## src/rtl/serializador_pkg.sv

```systemverilog
// Shared types and constants for the FIFO-to-UART serializer.
// Frame length helper gives total cycles per frame for a parameter set.
package serializador_pkg;

    typedef enum logic [2:0] {
        IDLE,
        LEER,
        CARGAR,
        START,
        DATOS,
        PARIDAD,
        STOP
    } estado_t;

    localparam int PAR_NONE = 0;
    localparam int PAR_EVEN = 1;
    localparam int PAR_ODD  = 2;

    function automatic int longitud_trama(input int clk_div, input int paridad, input int stop_bits);
        return (9 + ((paridad != PAR_NONE) ? 1 : 0) + stop_bits) * clk_div;
    endfunction

endpackage

```

## src/rtl/serializador_uart_baudios.sv

```systemverilog
// Bit-time generator: counts 0..CLK_DIV-1 and ticks fin_bit on the last count.
// The owner clears it whenever the serializer changes state so every bit starts aligned.
module generador_baudios #(
    parameter int CLK_DIV = 16
) (
    input  logic clk,
    input  logic rst,
    input  logic limpiar,
    output logic fin_bit
);

    localparam int W = (CLK_DIV > 1) ? $clog2(CLK_DIV) : 1;
    localparam logic [W-1:0] CUENTA_MAX = W'(CLK_DIV - 1);

    logic [W-1:0] cuenta_reg;
    logic [W-1:0] cuenta_next;

    assign fin_bit = (cuenta_reg == CUENTA_MAX);

    always_comb begin
        cuenta_next = cuenta_reg + 1'b1;
        if (limpiar || fin_bit) begin
            cuenta_next = '0;
        end
    end

    always_ff @(posedge clk) begin
        if (!rst) begin
            cuenta_reg <= '0;
        end else begin
            cuenta_reg <= cuenta_next;
        end
    end

endmodule

```

## src/rtl/serializador_uart.sv

```systemverilog
// Drains an 8-bit FIFO and sends each byte as an asynchronous serial frame on tx.
// All outputs are registered from the next state so they align with state entry.
module serializador_uart
    import serializador_pkg::*;
#(
    parameter int CLK_DIV   = 16,
    parameter int PARITY    = 0,
    parameter int STOP_BITS = 1
) (
    input  logic        clk,
    input  logic        rst,
    input  logic        tx_en,
    input  logic        vacio,
    input  logic [7:0]  data_out,
    output logic        rd_en,
    output logic        tx,
    output logic        ocupado,
    output logic [15:0] tramas
);

    localparam logic [1:0] STOP_ULT    = 2'(STOP_BITS - 1);
    localparam logic       PAR_INV     = (PARITY == PAR_ODD);
    localparam logic       CON_PARIDAD = (PARITY != PAR_NONE);

    estado_t     estado_reg, estado_next;
    logic [7:0]  shift_reg, shift_next;
    logic        paridad_reg, paridad_next;
    logic [2:0]  bit_cnt_reg, bit_cnt_next;
    logic [1:0]  stop_cnt_reg, stop_cnt_next;
    logic [15:0] tramas_reg, tramas_next;
    logic        tx_reg, tx_next;
    logic        rd_en_reg, rd_en_next;
    logic        ocupado_reg, ocupado_next;
    logic        fin_bit;
    logic        limpiar;

    assign limpiar = (estado_next != estado_reg);

    generador_baudios #(.CLK_DIV(CLK_DIV)) u_baudios (
        .clk     (clk),
        .rst     (rst),
        .limpiar (limpiar),
        .fin_bit (fin_bit)
    );

    always_comb begin
        estado_next   = estado_reg;
        shift_next    = shift_reg;
        paridad_next  = paridad_reg;
        bit_cnt_next  = bit_cnt_reg;
        stop_cnt_next = stop_cnt_reg;
        tramas_next   = tramas_reg;
        tx_next       = 1'b1;

        case (estado_reg)
            IDLE:    if (tx_en && !vacio) estado_next = LEER;
            LEER:    estado_next = CARGAR;
            CARGAR: begin
                shift_next    = data_out;
                paridad_next  = (^data_out) ^ PAR_INV;
                bit_cnt_next  = '0;
                stop_cnt_next = '0;
                estado_next   = START;
            end
            START:   if (fin_bit) estado_next = DATOS;
            DATOS: begin
                if (fin_bit) begin
                    shift_next   = {1'b0, shift_reg[7:1]};
                    bit_cnt_next = bit_cnt_reg + 3'd1;
                    if (bit_cnt_reg == 3'd7) begin
                        estado_next = CON_PARIDAD ? PARIDAD : STOP;
                    end
                end
            end
            PARIDAD: if (fin_bit) estado_next = STOP;
            STOP: begin
                if (fin_bit) begin
                    if (stop_cnt_reg == STOP_ULT) begin
                        estado_next = IDLE;
                        tramas_next = tramas_reg + 16'd1;
                    end else begin
                        stop_cnt_next = stop_cnt_reg + 2'd1;
                    end
                end
            end
            default: estado_next = IDLE;
        endcase

        // Line level for the cycle we are about to enter
        case (estado_next)
            START:   tx_next = 1'b0;
            DATOS:   tx_next = shift_next[0];
            PARIDAD: tx_next = paridad_reg;
            default: tx_next = 1'b1;
        endcase
        rd_en_next   = (estado_next == LEER);
        ocupado_next = (estado_next != IDLE);
    end

    always_ff @(posedge clk) begin
        if (!rst) begin
            estado_reg   <= IDLE;
            shift_reg    <= '0;
            paridad_reg  <= 1'b0;
            bit_cnt_reg  <= '0;
            stop_cnt_reg <= '0;
            tramas_reg   <= '0;
            tx_reg       <= 1'b1;
            rd_en_reg    <= 1'b0;
            ocupado_reg  <= 1'b0;
        end else begin
            estado_reg   <= estado_next;
            shift_reg    <= shift_next;
            paridad_reg  <= paridad_next;
            bit_cnt_reg  <= bit_cnt_next;
            stop_cnt_reg <= stop_cnt_next;
            tramas_reg   <= tramas_next;
            tx_reg       <= tx_next;
            rd_en_reg    <= rd_en_next;
            ocupado_reg  <= ocupado_next;
        end
    end

    assign tx      = tx_reg;
    assign rd_en   = rd_en_reg;
    assign ocupado = ocupado_reg;
    assign tramas  = tramas_reg;

endmodule

```

## config.mk

```make
export PLATFORM = ihp-sg13g2
export DESIGN_NAME = serializador_uart
export DESIGN_NICKNAME = d
export VERILOG_FILES = /design/src/rtl/serializador_pkg.sv /design/src/rtl/serializador_uart_baudios.sv /design/src/rtl/serializador_uart.sv
export SDC_FILE = /design/constraint.sdc
export NUM_CORES = 1
export LEC_CHECK = 0
export ABC_CLOCK_PERIOD_IN_PS = 1700
export BUFFER_PORTS_ARGS = -buffer_cell sg13g2_buf_1
export CAP_MARGIN = 20
export CORE_MARGIN = 24
export CORE_UTILIZATION = 57
export CTS_CLUSTER_DIAMETER = 100
export DETAILED_ROUTE_END_ITERATION = 7
export HOLD_SLACK_MARGIN = 0.15
export PLACE_DENSITY_LB_ADDON = 0.25
export SETUP_SLACK_MARGIN = 0.3
export SLEW_MARGIN = 40
export SYNTH_ARGS = -nofsm -noshare
export SYNTH_HDL_FRONTEND = slang
export SYNTH_SLANG_ARGS = --single-unit
```

## constraint.sdc

```tcl
create_clock -name clk -period 1.7 [get_ports clk]
set_input_delay 0.255 -clock clk [delete_from_list [all_inputs] [get_ports clk]]
set_output_delay 0.255 -clock clk [all_outputs]
set_load 0.03 [all_outputs]
```

==> summary.md, run 1 <==
| Metric | Value |
|---|---|
| Vias per Instance | `5.259` |
| Metal3 WL | `2462 um` |
| Clock sinks | `40` |
| Initial Util | `60.63%` |
| All-Layer GR Usage | `5.214%` |
| Critical path class | `register to register` |
| Worst hold start | `data_out[3]` |
| Fin. max-slew vios | `0` |
| GPL Wtd Cong | `0.4661` |
| Synth Cell Area | `3652 um^2` |
| IO buf count | `30` |
| Synth Flop Type | `dfrbpq_1` |
| Family with the most delay on the worst path | `buffers and inverters` |
| Largest net degree at the start of global routing | `9` |
| Startpoint types | `register` |
| Yosys reg bits | `40` |
| Area delta synth->final | `21.81%` |
| Area share of the largest cell type after synthesis | `53.66%` |
| Drt pass-1 iters | `4` |
| Shortest period the worst path allows | `1.357 ns` |
| First-pass GRT wire length | `9475 um` |
| Row count | `20` |
| Die height | `128.1 um` |
| Hold path endpoint | `shift_reg[3]` |
| Total grt overflow | `0` |
| Max VDD drop | `2.257 mV` |
| DR iter-0 viols | `68` |
| CTS Buf Count | `9` |
| Area leader, netlist | `dfrbpq_1` |
| Crit-path slowest cell | `dfrbpq_2` |
| Die Width | `128.1 um` |
| Fillers | `279` |
| Final period util | `79.85%` |
| Syn Area/Cell | `17.07 um^2` |
| Critical Path RT | `1.80 ns` |
| Hold slack | `0.2636 ns` |
| H-tree depth | `3` |
| RSZ-0062 raised after global routing | `true` |
| Ant. Diodes | `0` |
| TritonCTS clock tree | `built` |
| Max-fanout violation count | `0` |
| Setup Viol. Count Final | `0` |
| Worst reg2reg endpoint | `tx` |
| Syn Inst Count | `214` |
| CP cell instances | `nand4_1 -> buf_2 -> nor4_2 -> buf_2 -> buf_1 -> a22oi_1 -> nand4_1 -> a21o_1` |
| Fraction of layout cells with a size suffix above 1 | `8.414%` |
| Setup slack after layout | `0.3425 ns` |
| Hold depth | `3` |
| Total Wirelength | `5991 um` |
| Core Area | `6024 um^2` |
| Clock Latency Late Sink | `0.22 ns` |
| Initial antenna violation count | `0` |
| Vias | `1,625` |
| Final setup TNS | `0 ns` |
| WL Metal4 | `221 um` |
| Max Cap Violations | `0` |
| Hold/Removal Path Class | `input pin to register` |
| Root buffer cell | `buf_4` |
| Post-DRT Antenna Nets | `0` |
| Fmax achieved | `736.7 MHz` |
| Clock transition at path regs | `0.04 ns` |
| Least-Margin Pin Slew | `0.2046 ns` |
| PwrDens | `412.8 nW/um^2` |
| Max clock buf depth | `2` |
| DIE AREA | `16,400 um^2` |
| N_taps | `0` |
| Post-DP HPWL | `4527 um` |
| Fin. Hold Viols | `0` |
| Worst setup startpoint | `u_baudios.cuenta_reg[0]` |
| Critical Path AT | `1.46 ns` |
| Status | `finished, final reports clean` |
| Worst reg2reg path depth | `8` |
| Metal2 wire length | `3307 um` |
| Lkg Pwr | `116.3 nW` |
| Synth warn | `1` |
| Pre-CTS WS | `0.2344 ns` |
| FF-to-FF setup slack | `0.34 ns` |
| Top-level port count | `31` |
| Max reg flops | `16` |
| CTS Hold Bufs | `0` |
| Vias in the first global route | `1,623` |
| Endpoint class of the critical path | `register` |
| Crit path buffers/inverters | `3` |
| CP max FO | `7` |
| Final #Nets | `323` |
| R2R Path Start | `u_baudios.cuenta_reg[0]` |
| Slew headroom | `91.84%` |
| Sequential fraction of the synthesis area | `53.66%` |
| Max incr delay on CP | `0.21 ns` |
| Worst clock skew | `0.005677 ns` |
| Synth top area cells | `dfrbpq_1 (54%), nor2_1 (6.2%), xnor2_1 (5.2%), xor2_1 (5.2%), nand2_1 (4.6%)` |
| Distinct cells, synth | `27` |
| DR DRC count | `0` |
| WL/cell | `19.39 um` |
## worst register-to-register path: cells and delay by family, from the launching register on
| family | cells | stage delay [ns] |
|---|---|---|
| AOI/OAI and AO/OA | 2 | 0.23 |
| buffers and inverters | 3 | 0.42 |
| DFF | 1 | 0.21 |
| and+or+nand+nor | 3 | 0.37 |
## cells in the final DEF, fill, tap and decap left out, types with 2 or more instances in the layout
cell type,instances
nand2b_1,4
or3_1,3
tiehi,40
nand3_1,11
buf_4,10
buf_2,5
nand4_1,6
a22oi_1,7
o21ai_1,8
and4_1,2
inv_1,6
xnor2_1,13
nor2_1,31
buf_1,50
and2_1,8
xor2_1,13
dfrbpq_1,36
a21oi_1,14
nand2_1,22
nor4_1,2
nor4_2,3
nor3_1,2
dfrbpq_2,4
## cell usage after synthesis (3+ instances only)
library cell / number
buf_1: 7
nand2_1: 23
o21ai_1: 8
xor2_1: 13
or3_1: 3
nor4_1: 4
dfrbpq_1: 40
inv_1: 7
nand3_1: 11
nand4_1: 6
nor2_1: 31
a21oi_1: 14
xnor2_1: 13
nor3_1: 3
and4_1: 3
a22oi_1: 7
and2_1: 8
nand2b_1: 4
## per-layer routing
| layer | GRT usage (%) | up-vias | part of all wire (%) |
|---|---|---|---|
| Metal1 | - | 914 | - |
| Metal2 | 13.79 | 667 | 55 |
| Metal3 | 7.782 | 44 | 41 |
| Metal4 | 0 | 0 | 3.7 |
| Metal5 | 0 | - | 0 |
## per-stage QoR
step	total power, mW	util, %	cells	cell area, um^2
floorplan	1.429	-	253	3935
global placement	1.456	69.13	287	4164
detailed placement	1.458	69.13	287	4164
CTS	1.840	72.32	302	4356
global route	1.901	73.86	309	4449
finish	1.836	73.86	309	4449
## area by class of cell
class	instances	area [um^2]	area share [%]
Timing Repair Buffer	56	422.8	9.502
Tie cell	40	290.3	6.525
Inverter	7	39.92	0.8972
Sequential cell	40	1967	44.21
Clock buffer	9	130.6	2.936
Multi-Input combinational cell	157	1598	35.93
## how the worst max path moves through the flow
stage / slack, ns / cells after the start / to
finish: 0.34 / 8 / tx
global placement: 0.27 / 8 / tx
detailed placement: 0.23 / 8 / tx
global route: 0.25 / 8 / tx
floorplan: 0.36 / 7 / tramas[15]
CTS: 0.31 / 8 / tx
## cell families after synthesis
family | Yosys count | share of synthesized area [%]
AND/OR/NAND/NOR | 99 | 23.70
flip-flops | 40 | 53.66
AO/OA/AOI/OAI | 31 | 8.289
XOR/XNOR | 26 | 10.33
buffers and inverters | 16 | 3.329
multiplexers | 1 | 0.4968
other | 1 | 0.1987
## where the power goes
group	total (mW)	switching (mW)	internal [mW]
clock	0.384	0.190	0.194
combinational	0.128	0.0812	0.0469
sequential	1.32	0.0110	1.31
total	1.84	0.282	1.55
## timing repair
action | 4_1_cts | 5_1_grt
endpoints found under the setup margin | 8 | 12
gates resized for setup | 5 | 11
pin swaps | 3 | 8
setup buffers | 6 | 7
No activity file was read; power rests on OpenSTA's default activity.
==> run 2: changes to the inputs <==
--- a/config.mk
+++ b/config.mk
@@ -5,11 +5,12 @@
 export SDC_FILE = /design/constraint.sdc
 export NUM_CORES = 1
 export LEC_CHECK = 0
-export ABC_CLOCK_PERIOD_IN_PS = 1700
+export ABC_AREA = 1
+export ABC_CLOCK_PERIOD_IN_PS = 1300
 export BUFFER_PORTS_ARGS = -buffer_cell sg13g2_buf_1
 export CAP_MARGIN = 20
 export CORE_MARGIN = 24
-export CORE_UTILIZATION = 57
+export CORE_UTILIZATION = 56
 export CTS_CLUSTER_DIAMETER = 100
 export DETAILED_ROUTE_END_ITERATION = 7
 export HOLD_SLACK_MARGIN = 0.15
==> constraint.sdc (replaced) <==
create_clock -name clk -period 1.3 [get_ports clk]
set_input_delay 0.195 -clock clk [delete_from_list [all_inputs] [get_ports clk]]
set_output_delay 0.195 -clock clk [all_outputs]
set_load 0.03 [all_outputs]
==> summary.md, run 2 <==
| Metric | Value |
|---|---|
| Worst clock skew | `0.004013 ns (was 0.005677 ns)` |
| Fillers | `185 (was 279)` |
| Largest net degree at the start of global routing | `9 (unchanged)` |
| Critical Path RT | `1.40 ns (was 1.80 ns)` |
| DR DRC count | `0 (unchanged)` |
| Top cells by count, synth | `dfrbpq_1 (40), nor2_1 (35), inv_1 (29) (was dfrbpq_1 (40), nor2_1 (31), nand2_1 (23))` |
| Setup slack after layout | `-0.1166 ns (was 0.3425 ns)` |
| All-Layer GR Usage | `6.463% (was 5.214%)` |
| Family with the most delay on the worst path | `simple AND/OR/NAND/NOR gates (was buffers and inverters)` |
| Placed cell count | `322 (was 287)` |
| Vias in the first global route | `1,994 (was 1,623)` |
| Crit path buffers/inverters | `1 (was 3)` |
| Final Power | `2.614 mW (was 1.836 mW)` |
| Syn Area/Cell | `15.80 um^2 (was 17.07 um^2)` |
| Worst reg2reg path depth | `11 (was 8)` |
| Most frequent cells in the layout | `buf_1 (87), tiehi (40), dfrbpq_1 (32) (was buf_1 (50), tiehi (40), dfrbpq_1 (36))` |
| Cell depth of the worst setup path | `11 (was 8)` |
| Sequential fraction of the synthesis area | `54.63% (was 53.66%)` |
| Crit-path slowest cell | `dfrbpq_2 (unchanged)` |
| FF-to-FF setup slack | `-0.12 ns (was 0.34 ns)` |
| Die height | `128.0 um (was 128.1 um)` |
| Shortest period the worst path allows | `1.417 ns (was 1.357 ns)` |
| Final period util | `109.0% (was 79.85%)` |
| Failing checks | `setup timing` |
| Max clock buf depth | `2 (unchanged)` |
| DIE AREA | `16,390 um^2 (was 16,400 um^2)` |
| Most frequent cell after synthesis | `dfrbpq_1 (unchanged)` |
| Hold slack | `0.1927 ns (was 0.2636 ns)` |
| Hold/Removal Path Class | `input pin to register (unchanged)` |
| Syn Inst Count | `227 (was 214)` |
| H-tree depth | `3 (unchanged)` |
| Fraction of layout cells with a size suffix above 1 | `32.12% (was 8.414%)` |
| Clock transition at path regs | `0.04 ns (about the same)` |
| CP max FO | `3 (was 7)` |
| Clock sinks | `40 (unchanged)` |
| TritonCTS clock tree | `built (unchanged)` |
| Area leader, netlist | `dfrbpq_1 (unchanged)` |
| Total Wirelength | `8258 um (was 5991 um)` |
| Critical path class | `register to register (unchanged)` |
| Row count | `20 (unchanged)` |
| Total grt overflow | `0 (unchanged)` |
| Reg area | `1974 um^2 (was 1967 um^2)` |
| Fin. Hold Viols | `0 (unchanged)` |
| PwrDens | `492.6 nW/um^2 (was 412.8 nW/um^2)` |
| Max VDD drop | `3.399 mV (was 2.257 mV)` |
| Slew headroom | `91.68% (was 91.84%)` |
| Synth Flop Type | `dfrbpq_1 (unchanged)` |
| Top-level port count | `31 (unchanged)` |
| Synth top area cells | `dfrbpq_1 (55%), nor2_1 (7.1%), nor3_1 (4.6%), nand2_1 (4.5%), inv_1 (4.4%) (was dfrbpq_1 (54%), nor2_1 (6.2%), xnor2_1 (5.2%), xor2_1 (5.2%), nand2_1 (4.6%))` |
| Max incr delay on CP | `0.19 ns (was 0.21 ns)` |
| Post-DP HPWL | `4820 um (was 4527 um)` |
| Vias | `2,067 (was 1,625)` |
| CTS Buf Count | `9 (unchanged)` |
| IO buf count | `30 (unchanged)` |
| Endpoint class of the critical path | `register (unchanged)` |
| Root buffer cell | `buf_4 (unchanged)` |
| Initial Util | `59.55% (was 60.63%)` |
| Core Util, Final | `88.10% (was 73.86%)` |
| Core Area | `6024 um^2 (unchanged)` |
| Synth Cell Area | `3587 um^2 (was 3652 um^2)` |
| Post-DRT Antenna Nets | `0 (unchanged)` |
| WL/cell | `21.39 um (was 19.39 um)` |
| Worst reg2reg endpoint | `tramas[14] (was tx)` |
| RSZ-0062 raised after global routing | `true (unchanged)` |
| GPL Wtd Cong | `0.4638 (was 0.4661)` |
| Worst hold start | `data_out[7] (was data_out[3])` |
| Max Cap Violations | `0 (unchanged)` |
| Lkg Pwr | `87.85 nW (was 116.3 nW)` |
| Ant. Diodes | `0 (unchanged)` |
| CP cell instances | `nand2_2 -> nor3_2 -> nand3_1 -> nor3_2 -> nand4_1 -> buf_2 -> nor2_2 -> nand2_2 -> nor2_2 -> o21ai_1 -> nor2b_1 (was nand4_1 -> buf_2 -> nor4_2 -> buf_2 -> buf_1 -> a22oi_1 -> nand4_1 -> a21o_1)` |
| Max-fanout violation count | `0 (unchanged)` |
| R2R Path Start | `u_baudios.cuenta_reg[0] (unchanged)` |
| Area of the multi-input gates | `1666 um^2 (was 1598 um^2)` |
| Critical Path AT | `1.51 ns (was 1.46 ns)` |
| Clock Latency Late Sink | `0.22 ns (about the same)` |
| Commonest non-fill, non-tap cell in the layout | `buf_1 (unchanged)` |
| Synth warn | `1 (unchanged)` |
| Yosys reg bits | `40 (unchanged)` |
| Setup Viol. Count Final | `13 (was 0)` |
| Distinct cells, synth | `26 (was 27)` |
| Hold depth | `3 (unchanged)` |
| Die Width | `128.0 um (was 128.1 um)` |
| Area delta synth->final | `47.95% (was 21.81%)` |
| Fin. max-slew vios | `0 (unchanged)` |
| Startpoint types | `register (unchanged)` |
| Final #Nets | `393 (was 323)` |
| Area share of the largest cell type after synthesis | `54.63% (was 53.66%)` |
| Initial antenna violation count | `0 (unchanged)` |
| Fin cells | `386 (was 309)` |
| Least-Margin Pin Slew | `0.2087 ns (was 0.2046 ns)` |
| Drt pass-1 iters | `4 (unchanged)` |
| Fmax achieved | `705.9 MHz (was 736.7 MHz)` |
| Status | `finished, violations left (was finished, final reports clean)` |
| Hold path endpoint | `shift_reg[7] (was shift_reg[3])` |
| First-pass GRT wire length | `11,790 um (was 9475 um)` |
| N_taps | `0 (unchanged)` |
| Max reg flops | `16 (unchanged)` |
| Vias per Instance | `5.355 (was 5.259)` |
| DR iter-0 viols | `207 (was 68)` |
run 2: worst max-delay path by stage:
stage,startpoint,to,slack (ns)
after floorplan,estado_reg[0],tramas[15],-0.08
after global placement,u_baudios.cuenta_reg[0],tramas[15],-0.04
after detailed placement,tramas[1],tramas[15],-0.09
after CTS,tramas[0],tramas[15],-0.02
after global routing,u_baudios.cuenta_reg[0],tramas[14],-0.24
final,u_baudios.cuenta_reg[0],tramas[14],-0.12
run 2: routing by layer:
layer   global-route usage, %  vias up  routed length, um
Metal4                 0.2015        0                611
Metal3                  9.109      110               3152
Metal2                  17.59      906               4494
Metal1                      -     1051                  -
Metal5                      0        -                  0
run 2: power by group:
group | total (mW) | internal [mW] | switching (mW)
sequential | 1.73 | 1.72 | 0.0177
combinational | 0.277 | 0.123 | 0.154
clock | 0.602 | 0.314 | 0.288
run 2: timing repair:
item / in CTS / in global routing
pin swaps: 20 / 17
resized for setup: 65 / 38
setup endpoints to repair: 37 / 40
setup buffers: 38 / 10
hold buffers: 0 / 0
cloned: 0 / 0
run 2: logic make-up after synthesis:
family	share of synthesized area, %
other	0.2023
AOI/OAI and AO/OA	9.452
buffers and inverters	6.070
xor gates and xnor gates	3.237
and+or+nand+nor	26.41
DFF	54.63
run 2: worst register-to-register path: cells and delay by family, from the launching register on:
| family | cells | stage delay, ns |
|---|---|---|
| compound gates | 1 | 0.10 |
| buf+inv | 1 | 0.12 |
| flops | 1 | 0.19 |
| simple gates | 9 | 0.88 |
run 2: area by class of cell:
class | count | share of cell area (%)
Clock buffer | 16 | 3.419
Inverter | 30 | 3.658
Multi-Input combinational cell | 151 | 31.38
Sequential cell | 40 | 37.20
Tie cell | 40 | 5.470
Timing Repair Buffer | 109 | 18.87
run 2: through the flow:
step | area [um^2] | TNS (ns) | setup slack, ns
2_1_floorplan | 3888 | -0.2000 | -0.08465
3_3_place_gp | 4282 | -0.07658 | -0.03532
3_5_place_dp | 4282 | -0.3362 | -0.09308
4_1_cts | 5062 | -0.03976 | -0.02348
5_1_grt | 5307 | -2.180 | -0.2434
6_report | 5307 | -0.5399 | -0.1166
==> run 3: changes to the inputs <==
--- a/config.mk
+++ b/config.mk
@@ -15,8 +15,8 @@
 export DETAILED_ROUTE_END_ITERATION = 7
 export HOLD_SLACK_MARGIN = 0.15
 export PLACE_DENSITY_LB_ADDON = 0.25
-export SETUP_SLACK_MARGIN = 0.3
 export SLEW_MARGIN = 40
 export SYNTH_ARGS = -nofsm -noshare
 export SYNTH_HDL_FRONTEND = slang
 export SYNTH_SLANG_ARGS = --single-unit
+export TNS_END_PERCENT = 30
==> summary.md, run 3 (synthesized netlist as in run 2, its figures left out) <==
| Metric | Value |
|---|---|
| Top-level port count | `31 (unchanged)` |
| CTS Hold Bufs | `0 (unchanged)` |
| Max clock buf depth | `2 (unchanged)` |
| CTS Buf Count | `9 (unchanged)` |
| Final setup TNS | `-0.2984 ns (was -0.5399 ns)` |
| Crit path buffers/inverters | `1 (unchanged)` |
| Worst setup startpoint | `u_baudios.cuenta_reg[0] (unchanged)` |
| Placed cell count | `323 (was 322)` |
| Crit-path slowest cell | `dfrbpq_2 (unchanged)` |
| Commonest non-fill, non-tap cell in the layout | `buf_1 (unchanged)` |
| N_taps | `0 (unchanged)` |
| GPL Wtd Cong | `0.4689 (was 0.4638)` |
| Fmax achieved | `713.8 MHz (was 705.9 MHz)` |
| Fin. max-slew vios | `0 (unchanged)` |
| Vias per Instance | `5.143 (was 5.355)` |
| First-pass GRT wire length | `9748 um (was 11,790 um)` |
| Initial Util | `59.55% (unchanged)` |
| Post-DRT Antenna Nets | `0 (unchanged)` |
| R2R Path Start | `u_baudios.cuenta_reg[0] (unchanged)` |
| Worst hold start | `vacio (was data_out[7])` |
| Final #Nets | `350 (was 393)` |
| Vias in the first global route | `1,691 (was 1,994)` |
| DR DRC count | `0 (unchanged)` |
| Slew headroom | `92.07% (was 91.68%)` |
| Endpoint class of the critical path | `register (unchanged)` |
| Post-DP HPWL | `4818 um (was 4820 um)` |
| H-tree depth | `3 (unchanged)` |
| Critical Path AT | `1.51 ns (about the same)` |
| DIE AREA | `16,390 um^2 (unchanged)` |
| Status | `finished, violations left (unchanged)` |
| DR iter-0 viols | `58 (was 207)` |
| Most frequent cells in the layout | `buf_1 (62), tiehi (40), dfrbpq_1 (37) (was buf_1 (87), tiehi (40), dfrbpq_1 (32))` |
| Final period util | `107.8% (was 109.0%)` |
| Cell mode on critical path | `nor3_2` |
| Die height | `128.0 um (unchanged)` |
| Hold slack | `0.1703 ns (was 0.1927 ns)` |
| Critical path class | `register to register (unchanged)` |
| Failing checks | `setup timing (unchanged)` |
| Area delta synth->final | `25.29% (was 47.95%)` |
| Die Width | `128.0 um (unchanged)` |
| IO buf count | `30 (unchanged)` |
| Fin cells | `336 (was 386)` |
| Fraction of layout cells with a size suffix above 1 | `11.31% (was 32.12%)` |
| Shortest period the worst path allows | `1.401 ns (was 1.417 ns)` |
| Ant. Diodes | `0 (unchanged)` |
| Core Area | `6024 um^2 (unchanged)` |
| All-Layer GR Usage | `5.427% (was 6.463%)` |
| Max Cap Violations | `0 (unchanged)` |
| Root buffer cell | `buf_4 (unchanged)` |
| Setup slack after layout | `-0.1010 ns (was -0.1166 ns)` |
| Vias | `1,728 (was 2,067)` |
| Least-Margin Pin Slew | `0.1987 ns (was 0.2087 ns)` |
| Initial antenna violation count | `0 (unchanged)` |
| Startpoint types | `register (unchanged)` |
| WL/cell | `18.27 um (was 21.39 um)` |
| TritonCTS clock tree | `built (unchanged)` |
| Total grt overflow | `0 (unchanged)` |
| Clock sinks | `40 (unchanged)` |
| CP max FO | `3 (unchanged)` |
| Family with the most delay on the worst path | `simple AND/OR/NAND/NOR gates (unchanged)` |
| Max VDD drop | `5.862 mV (was 3.399 mV)` |
| Largest net degree at the start of global routing | `9 (unchanged)` |
| Fin. Hold Viols | `0 (unchanged)` |
| Critical Path RT | `1.41 ns (was 1.40 ns)` |
| Max-fanout violation count | `0 (unchanged)` |
| PwrDens | `538.3 nW/um^2 (was 492.6 nW/um^2)` |
| Worst clock skew | `0.003347 ns (was 0.004013 ns)` |
| Clock transition at path regs | `0.04 ns (about the same)` |
| Metal3 WL | `2566 um (was 3152 um)` |
| Lkg Pwr | `111.9 nW (was 87.85 nW)` |
| CP cell instances | `nand2_2 -> nor3_2 -> nand3_1 -> nor3_2 -> nand4_1 -> buf_4 -> nor3_2 -> nand3_1 -> nand2b_2 -> nor2b_2 (was nand2_2 -> nor3_2 -> nand3_1 -> nor3_2 -> nand4_1 -> buf_2 -> nor2_2 -> nand2_2 -> nor2_2 -> o21ai_1 -> nor2b_1)` |
| Max reg flops | `16 (unchanged)` |
| Total Wirelength | `6140 um (was 8258 um)` |
| Setup Viol. Count Final | `4 (was 13)` |
| Hold/Removal Path Class | `input pin to register (unchanged)` |
| Row count | `20 (unchanged)` |
| Drt pass-1 iters | `4 (unchanged)` |
| Metal2 wire length | `3354 um (was 4494 um)` |
| RSZ-0062 raised after global routing | `true (unchanged)` |
| WL Metal4 | `219 um (was 611 um)` |
| Max incr delay on CP | `0.20 ns (was 0.19 ns)` |
| Clock Latency Late Sink | `0.22 ns (about the same)` |
-- run 3: worst min-delay path, cell delays in order --
cell and delay (ns):
buf_1 0.06, nor4_2 0.04, and2_1 0.07
-- run 3: final cells by class --
type	count	area, um^2
sequential	40	1965
clock buffer	9	130.6
fill	298	1530
inverter	30	166.9
multi-input combinational	151	1450
timing repair buffer	66	491.7
tie	40	290.3
-- run 3: power breakdown --
part | internal [mW] | switching [mW]
registers | 1.72 | 0.0137
logic | 0.0663 | 0.110
clock network | 0.253 | 0.259
total | 2.04 | 0.383
-- run 3: final timing paths --
kind / slack (ns) / cells past startpoint / end
max: -0.10 / 10 / tramas[15]
min: 0.17 / 3 / rd_en
max reg2reg: -0.10 / 10 / tramas[15]
min reg2reg: 0.27 / 1 / u_baudios.cuenta_reg[0]
-- run 3: stage by stage --
stage / cell area, um^2 / worst slack, ns / util (%) / power (mW)
after detailed placement: 4271 / -0.1068 / 70.90 / 1.916
after global placement: 4271 / -0.03442 / 70.90 / 1.913
after floorplan: 3870 / -0.09239 / - / 1.863
after global routing: 4494 / -0.1959 / 74.61 / 2.506
after CTS: 4431 / -0.05855 / 73.55 / 2.427
final: 4494 / -0.1010 / 74.61 / 2.419
-- run 3: what timing repair did --
| item | in CTS | in global routing |
|---|---|---|
| resized for setup | 4 | 10 |
| setup buffers | 1 | 3 |
| endpoints found under the hold margin | 0 | 0 |
| setup endpoints to repair | 5 | 14 |
| pin swaps | 1 | 4 |
-- run 3: layer usage --
metal | part of all wire, % | track usage [%] | vias up
Metal1 | - | - | 957
Metal2 | 55 | 14.34 | 729
Metal4 | 3.6 | 0 | 0
Metal5 | 0 | 0 | -
Metal3 | 42 | 8.114 | 42
